==> src/rtl/pio_in_edge_irq.sv <==
// pio_in_edge_irq: Avalon-MM input port with 2-flop sync, W1C edge capture and masked level irq.
// Optional per-bit debounce filter is compiled in when PIO_IN_DEBOUNCE_EN is defined.
module pio_in_edge_irq #(
  parameter int unsigned WIDTH           = 2,
  parameter int unsigned EDGE_MODE       = 2,
  parameter int unsigned DEBOUNCE_CYCLES = 16
) (
  input  logic             clk,
  input  logic             reset_n,
  input  logic [1:0]       address,
  input  logic             chipselect,
  input  logic             write_n,
  input  logic [WIDTH-1:0] writedata,
  input  logic [WIDTH-1:0] in_port,
  output logic [WIDTH-1:0] readdata,
  output logic             irq
);

`ifdef PIO_IN_DEBOUNCE_EN
  localparam bit DB_EN = 1'b1;
`else
  localparam bit DB_EN = 1'b0;
`endif
  localparam int unsigned WARM   = DB_EN ? 3 + DEBOUNCE_CYCLES : 3;
  localparam int unsigned WARM_W = $clog2(WARM + 1);

  logic [WIDTH-1:0]  s1_q, s2_q, f, f_dly_q;
  logic [WIDTH-1:0]  edge_det, clr;
  logic [WIDTH-1:0]  cap_q, cap_d, mask_q, mask_d, readdata_q, readdata_d;
  logic [WARM_W-1:0] warm_q, warm_d;
  logic              wr, cap_en;

`ifdef PIO_IN_DEBOUNCE_EN
  localparam int unsigned CNT_W = $clog2(DEBOUNCE_CYCLES + 1);
  logic [WIDTH-1:0]            f_q, f_d;
  logic [WIDTH-1:0][CNT_W-1:0] cnt_q, cnt_d;

  // f follows s2 only after s2 has differed from f for DEBOUNCE_CYCLES consecutive edges
  always_comb begin
    f_d   = f_q;
    cnt_d = cnt_q;
    for (int unsigned i = 0; i < WIDTH; i++) begin
      if (s2_q[i] == f_q[i]) begin
        cnt_d[i] = '0;
      end else if (cnt_q[i] == CNT_W'(DEBOUNCE_CYCLES - 1)) begin
        f_d[i]   = s2_q[i];
        cnt_d[i] = '0;
      end else begin
        cnt_d[i] = cnt_q[i] + CNT_W'(1);
      end
    end
  end

  always_ff @(posedge clk or negedge reset_n) begin
    if (!reset_n) begin
      f_q   <= '0;
      cnt_q <= '0;
    end else begin
      f_q   <= f_d;
      cnt_q <= cnt_d;
    end
  end

  assign f = f_q;
`else
  assign f = s2_q;
`endif

  always_comb begin
    case (EDGE_MODE)
      0:       edge_det = f & ~f_dly_q;
      1:       edge_det = ~f & f_dly_q;
      default: edge_det = f ^ f_dly_q;
    endcase
  end

  assign wr     = chipselect && !write_n;
  assign cap_en = (warm_q == WARM_W'(WARM));
  assign warm_d = cap_en ? warm_q : warm_q + WARM_W'(1);
  assign clr    = (wr && address == 2'd3) ? writedata : '0;
  // set has priority over a same-cycle W1C clear
  assign cap_d  = (cap_q & ~clr) | (cap_en ? edge_det : '0);
  assign mask_d = (wr && address == 2'd2) ? writedata : mask_q;

  always_comb begin
    case (address)
      2'd0:    readdata_d = f;
      2'd2:    readdata_d = mask_q;
      2'd3:    readdata_d = cap_q;
      default: readdata_d = '0;
    endcase
  end

  always_ff @(posedge clk or negedge reset_n) begin
    if (!reset_n) begin
      s1_q       <= '0;
      s2_q       <= '0;
      f_dly_q    <= '0;
      cap_q      <= '0;
      mask_q     <= '0;
      readdata_q <= '0;
      warm_q     <= '0;
    end else begin
      s1_q       <= in_port;
      s2_q       <= s1_q;
      f_dly_q    <= f;
      cap_q      <= cap_d;
      mask_q     <= mask_d;
      readdata_q <= readdata_d;
      warm_q     <= warm_d;
    end
  end

  assign readdata = readdata_q;
  assign irq      = |(cap_q & mask_q);

endmodule

==> config.mk <==
export PLATFORM = asap7
export DESIGN_NAME = pio_in_edge_irq
export DESIGN_NICKNAME = d
export VERILOG_FILES = /design/src/rtl/pio_in_edge_irq.sv
export SDC_FILE = /design/constraint.sdc
export NUM_CORES = 1
export LEC_CHECK = 0
export ABC_AREA = 1
export ABC_CLOCK_PERIOD_IN_PS = 130
export BUFFER_PORTS_ARGS = -buffer_cell BUFx4_ASAP7_75t_R
export CORE_MARGIN = 0.75
export CORE_UTILIZATION = 53
export CORNER = BC
export DETAILED_ROUTE_END_ITERATION = 12
export GPL_TIMING_DRIVEN = 0
export PLACE_DENSITY_LB_ADDON = 0.05
export SETUP_SLACK_MARGIN = 40.0
export SKIP_LAST_GASP = 1
export SYNTH_ARGS = -nofsm -noshare
export SYNTH_HDL_FRONTEND = slang
export SYNTH_SLANG_ARGS = --single-unit
==> constraint.sdc <==
# times in ps, capacitances in fF
create_clock -name clk -period 130 [get_ports clk]
set_input_delay 13 -clock clk [delete_from_list [all_inputs] [get_ports clk]]
set_output_delay 13 -clock clk [all_outputs]
set_load 10 [all_outputs]
==> results.py, run 1 <==
metrics = {
    "setup_path": {
        "cp_slowest_cell": "DFFASRHQNx1",
        "slowest_delay_ps": 45,
        "end_kind": "output port",
        "startpoint_type": "flop",
        "rrSetupSlack_ps": 25,
        "path_class": "flop to output port",
        "arrival_ps": 125,
        "critPathMaxFanout": 2,
        "required_ps": 117,
        "crit_family": "flip-flops",
        "path_cells": "INVx1 -> AO22x2 -> BUFx6f",
        "path_buf_inv": 2,
    },
    "yosys": {
        "synth_xor_area_share_pct": 3.43,
        "yosys.area_share.simple_pct": 25.3,
        "synth_compound_gate_area_share_pct": 6.40,
        "synth_top_cell_by_area": "DFFASRHQNx1",
        "syn_inst": 61,
        "yosys_register_bits": 14,
        "synthAdderAreaFrac_pct": 0,
        "ys_top_cells_by_area": "DFFASRHQNx1, NAND2x1, INVx1, NOR2x1, NAND3x1",
        "ys_seq_area_share_pct": 56.8,
        "avgSynthCellArea_um2": 0.153,
        "synth_warnings": 1,
        "yosysTopAreaCellShare_pct": 56.8,
        "synth.cell_area_um2": 9.35,
        "synth_comb_area_leader": "simple AND/OR/NAND/NOR gates",
        "synth.distinct_cells": 16,
    },
    "routing": {
        "ant_nets": 0,
        "drcViolationCount": 0,
        "wl_m4_um": 11,
        "dr.pass1.iters": 3,
        "routed.top_layer": "M5",
        "wl_m2_um": 47,
        "via_per_inst": 4.68,
        "drtIter0Drc": 15,
        "num_vias": 618,
        "wl_per_cell_um": 1.05,
        "route.m3.wl_um": 72,
        "wl_um": 139,
    },
    "clock_tree": {
        "cts.sinks": 14,
        "clk_pin_slew_worst_paths_ps": 19,
        "root_buffer": "BUFx2",
        "cts-buffers-inserted": 3,
        "htree_levels": 1,
        "clk_latency_ps": 32,
        "cts_tree": "built",
        "cts_buffer_depth": 2,
    },
    "power": {
        "irDropWorstVdd_mv": 10.2,
        "leakage_nw": 6.92,
        "power_density_mw_per_mm2": 27400,
    },
    "final_layout": {
        "fin_nets": 113,
        "synthToLayoutAreaGrowth_pct": 45.5,
        "register_area_um2": 5.31,
        "final_cell_mix": "DFFASRHQNx1, TIEHIx1, INVx1",
        "multi_input_area_um2": 3.35,
        "fill_cells": 78,
        "finalNonFillerCells": 132,
        "n_antenna_cell": 0,
        "final_layout_size_suffix_gt1_share_pct": 36.3,
        "design_area_um2": 13.6,
    },
    "timing": {
        "max_freq_ghz": 7.26,
        "totalNegativeSetupSlack_ps": -7.79,
        "period_minus_slack_ps": 138,
        "setup_slack_ps": -7.79,
        "tightestPinTransition_ps": 44.3,
        "setup_viol": 1,
        "hold_ws_ps": 5.13,
        "hold_viol": 0,
        "slew_headroom_pct": 86.2,
        "period_share_pct": 106,
        "rsz0062_at_grt": "yes",
        "fin_skew_ps": 2.12,
        "slew_violations": 0,
    },
    "global_routing": {
        "grt_pass1_vias": 648,
        "overflow": 0,
        "grt_max_degree": 15,
        "grt_first_pass_wirelength_um": 266,
        "track_usage_pct": 7.39,
    },
    "place": {
        "postPlaceCellArea_um2": 12.0,
        "placed_cells": 116,
        "dp_hpwl_um": 106,
        "place.gp.congestion": 0.512,
        "io_buffers": 12,
    },
    "floorplanning": {
        "ios": 13,
        "std_cell_rows": 15,
        "core_um2": 16.8,
        "die-area_um2": 32.5,
        "die_w_um": 5.70,
        "start_util_pct": 55.5,
        "die_h_um": 5.70,
    },
    "run_status": {
        "violations": "negative setup slack",
        "status": "finished, violations left",
    },
    "flow_run": {
        "max_cap_viol_count": 0,
    },
    "hold_path": {
        "hp-class": "input port to flop",
    },
}
-- report_power, final --
part / switching [mW] / internal, mW
clock: 0.0537 / 0.0655
sequential: 0.00588 / 0.148
combinational: 0.0573 / 0.0426
total: 0.117 / 0.256
-- cell usage after synthesis --
| library cell | instances |
|---|---|
| OR3x1 | 2 |
| NOR2x2 | 1 |
| OR2x2 | 1 |
| NOR3x1 | 2 |
| INVx1 | 15 |
| DFFASRHQNx1 | 14 |
| NAND2x1 | 9 |
| INVx2 | 1 |
| XOR2x2 | 2 |
| AND3x1 | 2 |
| AOI21x1 | 2 |
| OAI21x1 | 2 |
| NAND3x1 | 2 |
| TIEHIx1 | 1 |
| NOR2x1 | 4 |
| AO22x1 | 1 |
-- repair_timing --
action | 4_1_cts | 5_1_grt
pin swaps | 3 | 4
hold endpoints to repair | 16 | 0
gates resized for setup | 8 | 1
setup buffers | 6 | 0
hold buffers | 6 | 0
endpoints found under the setup margin | 8 | 8
-- cell families after synthesis --
logic type | Yosys count
XOR/XNOR | 2
AO/OA/AOI/OAI | 5
flip-flops | 14
buffers and inverters | 16
other | 1
AND/OR/NAND/NOR | 23
-- registers in the layout, indices dropped and copies added (netlist names) --
| signal | cells |
|---|---|
| readdata | 2 |
| mask_q | 2 |
| warm_q | 2 |
| f_dly_q | 2 |
| f | 2 |
| s1_q | 2 |
| cap_q | 2 |
-- area by class of cell --
class                      instances  area share (%)
tap                               30            6.43
tie                               14            4.50
inverter                          16            5.47
timing repair buffer              24            17.0
multi-input combinational         30            24.7
sequential                        14            39.0
clock buffer                       4            2.89
-- final timing paths --
check,startpoint,end,depth (start not counted)
hold / removal,address[1],readdata[0],3
setup reg to reg,f[0],cap_q[0],3
max in group asynchronous,reset_n,f[0],3
min in group asynchronous,reset_n,readdata[0],3
setup / recovery,cap_q[1],irq,3
hold reg to reg,s1_q[1],f[1],1
-- worst min-delay path, cell delays in order --
cell	delay, ps
BUFx4	16
OR3x1	13
NAND3x1	7
-- stage by stage --
stage          worst slack [ps]  total power [mW]  util (%)
2_1_floorplan              31.1             0.217         -
3_3_place_gp               17.4             0.244      71.4
3_5_place_dp               17.0             0.245      71.4
4_1_cts                   -7.53             0.374      80.4
5_1_grt                   -13.1             0.385      80.8
6_report                  -7.79             0.373      80.8
-- layer usage --
| metal | track usage (%) | vias to the layer above |
|---|---|---|
| M7 | 0 | - |
| M6 | 0 | 0 |
| M4 | 2.73 | 7 |
| M3 | 15.5 | 26 |
| M2 | 13.4 | 338 |
| M1 | - | 247 |
| M5 | 4.78 | 0 |
No activity file was read; power rests on OpenSTA's default activity.
==> run 2: changes to the inputs <==
--- a/config.mk
+++ b/config.mk
@@ -5,11 +5,10 @@
 export SDC_FILE = /design/constraint.sdc
 export NUM_CORES = 1
 export LEC_CHECK = 0
-export ABC_AREA = 1
 export ABC_CLOCK_PERIOD_IN_PS = 130
 export BUFFER_PORTS_ARGS = -buffer_cell BUFx4_ASAP7_75t_R
 export CORE_MARGIN = 0.75
-export CORE_UTILIZATION = 53
+export CORE_UTILIZATION = 52
 export CORNER = BC
 export DETAILED_ROUTE_END_ITERATION = 12
 export GPL_TIMING_DRIVEN = 0
==> results.py, run 2 <==
metrics = {
    "timing": {
        "period_minus_slack_ps": 132,
        "tightestPinTransition_ps": 43.6,
        "hold_ws_ps": 6.26,
        "period_share_pct": 101,
        "fin_skew_ps": 1.53,
        "slew_headroom_pct": 86.4,
        "slew_violations": 0,
        "setup_viol": 1,
        "rsz0062_at_grt": "yes",
        "max_freq_ghz": 7.58,
        "hold_viol": 0,
        "setup_slack_ps": -1.92,
    },
    "floorplanning": {
        "die-area_um2": 31.1,
        "start_util_pct": 56.4,
        "die_h_um": 5.57,
        "die_w_um": 5.57,
        "std_cell_rows": 14,
        "core_um2": 15.3,
        "ios": 13,
    },
    "global_routing": {
        "track_usage_pct": 6.11,
        "overflow": 0,
        "grt_max_degree": 15,
        "grt_first_pass_wirelength_um": 222,
        "use_m2_pct": 13.0,
        "busiest_layer": "M2",
        "grt_pass1_vias": 601,
        "grtUsagem3_pct": 12.0,
        "use_m4_pct": 2.37,
    },
    "power": {
        "p_total_mw": 0.368,
        "irDropWorstVdd_mv": 7.76,
        "power_density_mw_per_mm2": 28800,
        "leakage_nw": 6.33,
    },
    "routing": {
        "wl_m4_um": 12,
        "wl_m2_um": 49,
        "wl_um": 126,
        "drcViolationCount": 0,
        "drtIter0Drc": 6,
        "wl_per_cell_um": 1.04,
        "route.m3.wl_um": 62,
        "ant_nets": 0,
        "dr.pass1.iters": 2,
        "via_per_inst": 4.95,
        "num_vias": 599,
    },
    "yosys": {
        "syn_inst": 51,
        "avgSynthCellArea_um2": 0.169,
        "async_reset_ff_share_pct": 100,
        "post-synth-top-count-cell": "DFFASRHQNx1",
        "synth_top_cell_by_area": "DFFASRHQNx1",
        "synth.cell_area_um2": 8.63,
        "synth.distinct_cells": 16,
        "synth_warnings": 1,
        "synth.top_cells.by_count": "DFFASRHQNx1, INVx1, OAI22x1",
        "ys_seq_area_share_pct": 61.5,
        "yosysTopAreaCellShare_pct": 61.5,
        "yosys_register_bits": 14,
        "synth_flop_cell": "DFFASRHQNx1",
        "ys_top_cells_by_area": "DFFASRHQNx1, OAI22x1, INVx1, XNOR2x2, NAND2x1",
    },
    "setup_path": {
        "crit_cells": 2,
        "arrival_ps": 119,
        "path_cells": "OAI22x1 -> BUFx6f",
        "cp_slowest_cell": "DFFASRHQNx1",
        "slowest_delay_ps": 51,
        "end_kind": "output port",
        "startpoint_type": "flop",
        "path_buf_inv": 1,
        "crit_family": "flip-flops",
        "path_class": "flop to output port",
        "worstRegToRegCells": 4,
        "critPathMaxFanout": 3,
        "required_ps": 117,
    },
    "clock_tree": {
        "cts_tree": "built",
        "cts-buffers-inserted": 3,
        "cts.sinks": 14,
        "clk_latency_ps": 31,
        "htree_levels": 1,
        "root_buffer": "BUFx2",
        "clk_pin_slew_worst_paths_ps": 19,
        "cts_buffer_depth": 2,
    },
    "hold_path": {
        "min_path_cells": 3,
        "hp-class": "input port to flop",
    },
    "run_status": {
        "violations": "negative setup slack",
        "status": "finished, violations left",
    },
    "final_layout": {
        "n_antenna_cell": 0,
        "final_layout_size_suffix_gt1_share_pct": 43.0,
        "fin_nets": 104,
        "synthToLayoutAreaGrowth_pct": 48.1,
        "finalNonFillerCells": 121,
        "final_cell_mix": "DFFASRHQNx1, TIEHIx1, BUFx2",
    },
    "place": {
        "dp_hpwl_um": 91.5,
        "place_ws_ps": 23.0,
        "placed_cells": 103,
        "io_buffers": 11,
        "place.gp.congestion": 0.520,
    },
    "flow_run": {
        "max_cap_viol_count": 0,
    },
}
-- run 2: cell types whose count changed after synthesis, moves of 4 or more --
| cell | delta |
|---|---|
| OAI22x1 | +5 |
| INVx1 | -4 |
| NOR2x1 | -4 |
| NAND2x1 | -6 |
-- run 2: stage by stage --
step	instance area, um2	TNS (ps)	utilization, %
finish	12.8	-1.92	83.5
global route	12.8	-6.80	83.5
CTS	12.3	-4.74	80.6
detailed placement	11.1	0	72.8
global placement	11.1	0	72.8
floorplan	9.20	0	-
-- run 2: cells by family (layout without fill, tap and decap cells) --
kind of cell    Yosys count  count (layout)  synth area share, %
simple gates             11              11                 12.7
other cells               1              14                0.507
buf+inv                  14              43                 8.78
flops                    14              14                 61.5
compound gates            9               9                 12.8
xor+xnor                  2               2                 3.72
-- run 2: final cells by class --
type	instances	area [um2]
Buffer	1	0.146
Multi-Input combinational cell	22	2.52
Sequential cell	14	5.31
Timing Repair Buffer	25	2.36
Inverter	13	0.627
Clock buffer	4	0.394
Tie cell	14	0.612
Tap cell	28	0.816
Fill cell	73	2.52
-- run 2: worst paths after layout --
| kind | startpoint | slack (ps) | endpoint |
|---|---|---|---|
| worst min register to register | s1_q[0] | 32 | f[0] |
| worst min-delay path | address[1] | 6 | readdata[0] |
| max in group asynchronous | reset_n | 108 | readdata[0] |
| worst max register to register | mask_q[1] | 11 | readdata[1] |
| min in group asynchronous | reset_n | 11 | s1_q[1] |
| worst max-delay path | cap_q[1] | -2 | irq |
-- run 2: metal layers --
layer  share of wire [%]  up-vias
M7                     0        -
M1                     -      235
M6                     0        0
M4                   9.5        5
M2                    39      323
M5                   1.6        0
M3                    49       36
-- run 2: timing repair --
item / in CTS / in global routing
endpoints found under the hold margin: 18 / 0
pin swaps: 0 / 2
hold buffers: 8 / 0
endpoints found under the setup margin: 7 / 8
setup buffers: 1 / 5
cloned: 0 / 0
resized for setup: 6 / 1
-- run 2: power by group --
part / internal (mW) / switching [mW]
Sequential: 0.148 / 0.00841
Clock: 0.0655 / 0.0521
Combinational: 0.0471 / 0.0469
Total: 0.261 / 0.107
-- run 2: worst reg2reg max path, stage by stage (launching register included) --
cell and delay (ps):
DFFASRHQNx1 48, BUFx3 19, AND2x2 14, AO21x1 17, OAI22x1 10
==> run 3: changes to the inputs <==
--- a/config.mk
+++ b/config.mk
@@ -5,14 +5,15 @@
 export SDC_FILE = /design/constraint.sdc
 export NUM_CORES = 1
 export LEC_CHECK = 0
-export ABC_CLOCK_PERIOD_IN_PS = 130
+export ABC_CLOCK_PERIOD_IN_PS = 160
 export BUFFER_PORTS_ARGS = -buffer_cell BUFx4_ASAP7_75t_R
-export CORE_MARGIN = 0.75
-export CORE_UTILIZATION = 52
+export CORE_AREA = 0.8 0.8 4.9 5.1
 export CORNER = BC
 export DETAILED_ROUTE_END_ITERATION = 12
+export DIE_AREA = 0 0 5.7 5.9
 export GPL_TIMING_DRIVEN = 0
 export PLACE_DENSITY_LB_ADDON = 0.05
+export REMOVE_ABC_BUFFERS = 1
 export SETUP_SLACK_MARGIN = 40.0
 export SKIP_LAST_GASP = 1
 export SYNTH_ARGS = -nofsm -noshare
==> constraint.sdc (replaced) <==
# times in ps, capacitances in fF
create_clock -name clk -period 160 [get_ports clk]
set_input_delay 16 -clock clk [delete_from_list [all_inputs] [get_ports clk]]
set_output_delay 16 -clock clk [all_outputs]
set_load 10 [all_outputs]
==> results.py, run 3 (same netlist as run 2, synthesis figures left out) <==
metrics = {
    "run_status": {
        "status": "completed",
    },
    "final_layout": {
        "final_cell_mix": "DFFASRHQNx1, TIEHIx1, INVx1",
        "final_layout_size_suffix_gt1_share_pct": 38.6,
        "fin_nets": 99,
        "multi_input_area_um2": 2.52,
        "synthToLayoutAreaGrowth_pct": 42.9,
        "finalNonFillerCells": 118,
        "register_area_um2": 5.31,
        "design_area_um2": 12.3,
        "fill_cells": 86,
        "n_antenna_cell": 0,
    },
    "hold_path": {
        "min_path_cells": 3,
        "holdCritStartpoint": "address[1]",
        "hp-class": "input port to flop",
        "min_to": "readdata[0]",
    },
    "clock_tree": {
        "root_buffer": "BUFx2",
        "cts_tree": "built",
        "clk_latency_ps": 31,
        "cts.sinks": 14,
        "cts_buffer_depth": 2,
        "clk_pin_slew_worst_paths_ps": 19,
        "htree_levels": 1,
        "cts-buffers-inserted": 3,
    },
    "place": {
        "place.gp.congestion": 0.483,
        "io_buffers": 12,
        "dp_hpwl_um": 97.8,
        "postPlaceCellArea_um2": 11.2,
        "placed_cells": 105,
    },
    "timing": {
        "fin_skew_ps": 2.01,
        "period_share_pct": 83.1,
        "slew_violations": 0,
        "totalNegativeSetupSlack_ps": 0,
        "slew_headroom_pct": 86.4,
        "max_freq_ghz": 7.52,
        "rsz0062_at_grt": "yes",
        "period_minus_slack_ps": 133,
        "tightestPinTransition_ps": 43.4,
        "hold_viol": 0,
        "hold_ws_ps": 8.65,
        "setup_viol": 0,
    },
    "setup_path": {
        "required_ps": 144,
        "worstRegToRegCells": 3,
        "arrival_ps": 117,
        "end_kind": "output port",
        "r2r-end": "readdata[1]",
        "path_class": "flop to output port",
        "rrSetupSlack_ps": 48,
        "reg2reg_from": "mask_q[1]",
        "startpoint_type": "flop",
        "critPathMaxFanout": 3,
        "startpoint": "mask_q[0]",
    },
    "flow_run": {
        "max_cap_viol_count": 0,
    },
    "power": {
        "pwr-share-comb_pct": 23.9,
        "switchingPower_mw": 0.0866,
        "seq_power_share_pct": 43.3,
        "p_sw_share_pct": 29.5,
        "p_int_mw": 0.207,
        "clock_power_share_pct": 32.8,
        "power_density_mw_per_mm2": 23800,
        "p_total_mw": 0.294,
        "irDropWorstVdd_mv": 6.71,
        "leakage_nw": 5.81,
    },
    "floorplanning": {
        "core_um2": 16.4,
        "die_w_um": 5.70,
        "ios": 13,
        "die-area_um2": 33.6,
        "std_cell_rows": 15,
        "die_h_um": 5.90,
        "start_util_pct": 52.6,
    },
    "routing": {
        "wl_per_cell_um": 1.10,
        "drcViolationCount": 0,
        "dr.pass1.iters": 2,
        "drtIter0Drc": 19,
        "num_vias": 589,
        "wl_um": 130,
        "wl_m2_um": 37,
        "via_per_inst": 4.99,
        "ant_nets": 0,
        "wl_m4_um": 10,
        "route.m3.wl_um": 70,
    },
    "global_routing": {
        "grt_pass1_vias": 648,
        "overflow": 0,
        "grt_first_pass_wirelength_um": 240,
        "track_usage_pct": 5.75,
        "grt_max_degree": 15,
    },
}
run 3: cell types whose count changed in the layout (fill, tap and decap cells not counted):
cell	delta
BUFx2	-1
INVx2	-1
BUFx4	+1
BUFx3	-4
BUFx4f	+1
INVx1	+1
BUFx6f	-2
run 3: how the worst max path moves through the flow:
stage / slack [ps] / to
finish: 27 / irq
global route: 21 / irq
CTS: 26 / irq
detailed placement: 50 / readdata[1]
global placement: 51 / readdata[1]
floorplan: 55 / readdata[1]
run 3: per-layer routing:
metal  GRT usage [%]  share of wire [%]  vias to the layer above
M3              13.0                 54                       47
M5              4.07                7.7                        0
M6                 0                  0                        0
M7                 0                  0                        -
M2              8.98                 28                      304
M4              2.22                7.7                       13
M1                 -                  -                      225
run 3: critical path: stages (launching register included):
cell and delay [ps]:
DFFASRHQNx1 51, OAI22x1 15, BUFx6f 19
run 3: metrics by stage:
stage | util, % | worst slack, ps
3_5_place_dp | 68.0 | 50.0
4_1_cts | 75.0 | 26.1
3_3_place_gp | 68.0 | 50.9
5_1_grt | 75.2 | 21.5
2_1_floorplan | - | 55.2
6_report | 75.2 | 27.1
run 3: layout make-up:
type | count | share of cell area [%]
timing repair buffer | 21 | 16.3
sequential | 14 | 43.0
multi-input combinational | 22 | 20.4
tap | 30 | 7.09
tie | 14 | 4.96
inverter | 13 | 4.96
clock buffer | 4 | 3.19
run 3: power groups by stage:
stage | sequential, mW | clock, mW | combinational [mW]
4_1_cts | 0.127 | 0.0975 | 0.0694
3_5_place_dp | 0.131 | 0 | 0.0620
5_1_grt | 0.128 | 0.103 | 0.0732
2_1_floorplan | 0.130 | 0 | 0.0400
3_3_place_gp | 0.131 | 0 | 0.0616
6_report | 0.127 | 0.0964 | 0.0702
run 3: what timing repair did:
action                                  CTS  global route
setup buffers                             2             0
endpoints found under the setup margin    3             2
pin swaps                                 1             0
gates resized for setup                   4             1
hold buffers                              7             0
hold endpoints to repair                 18             0
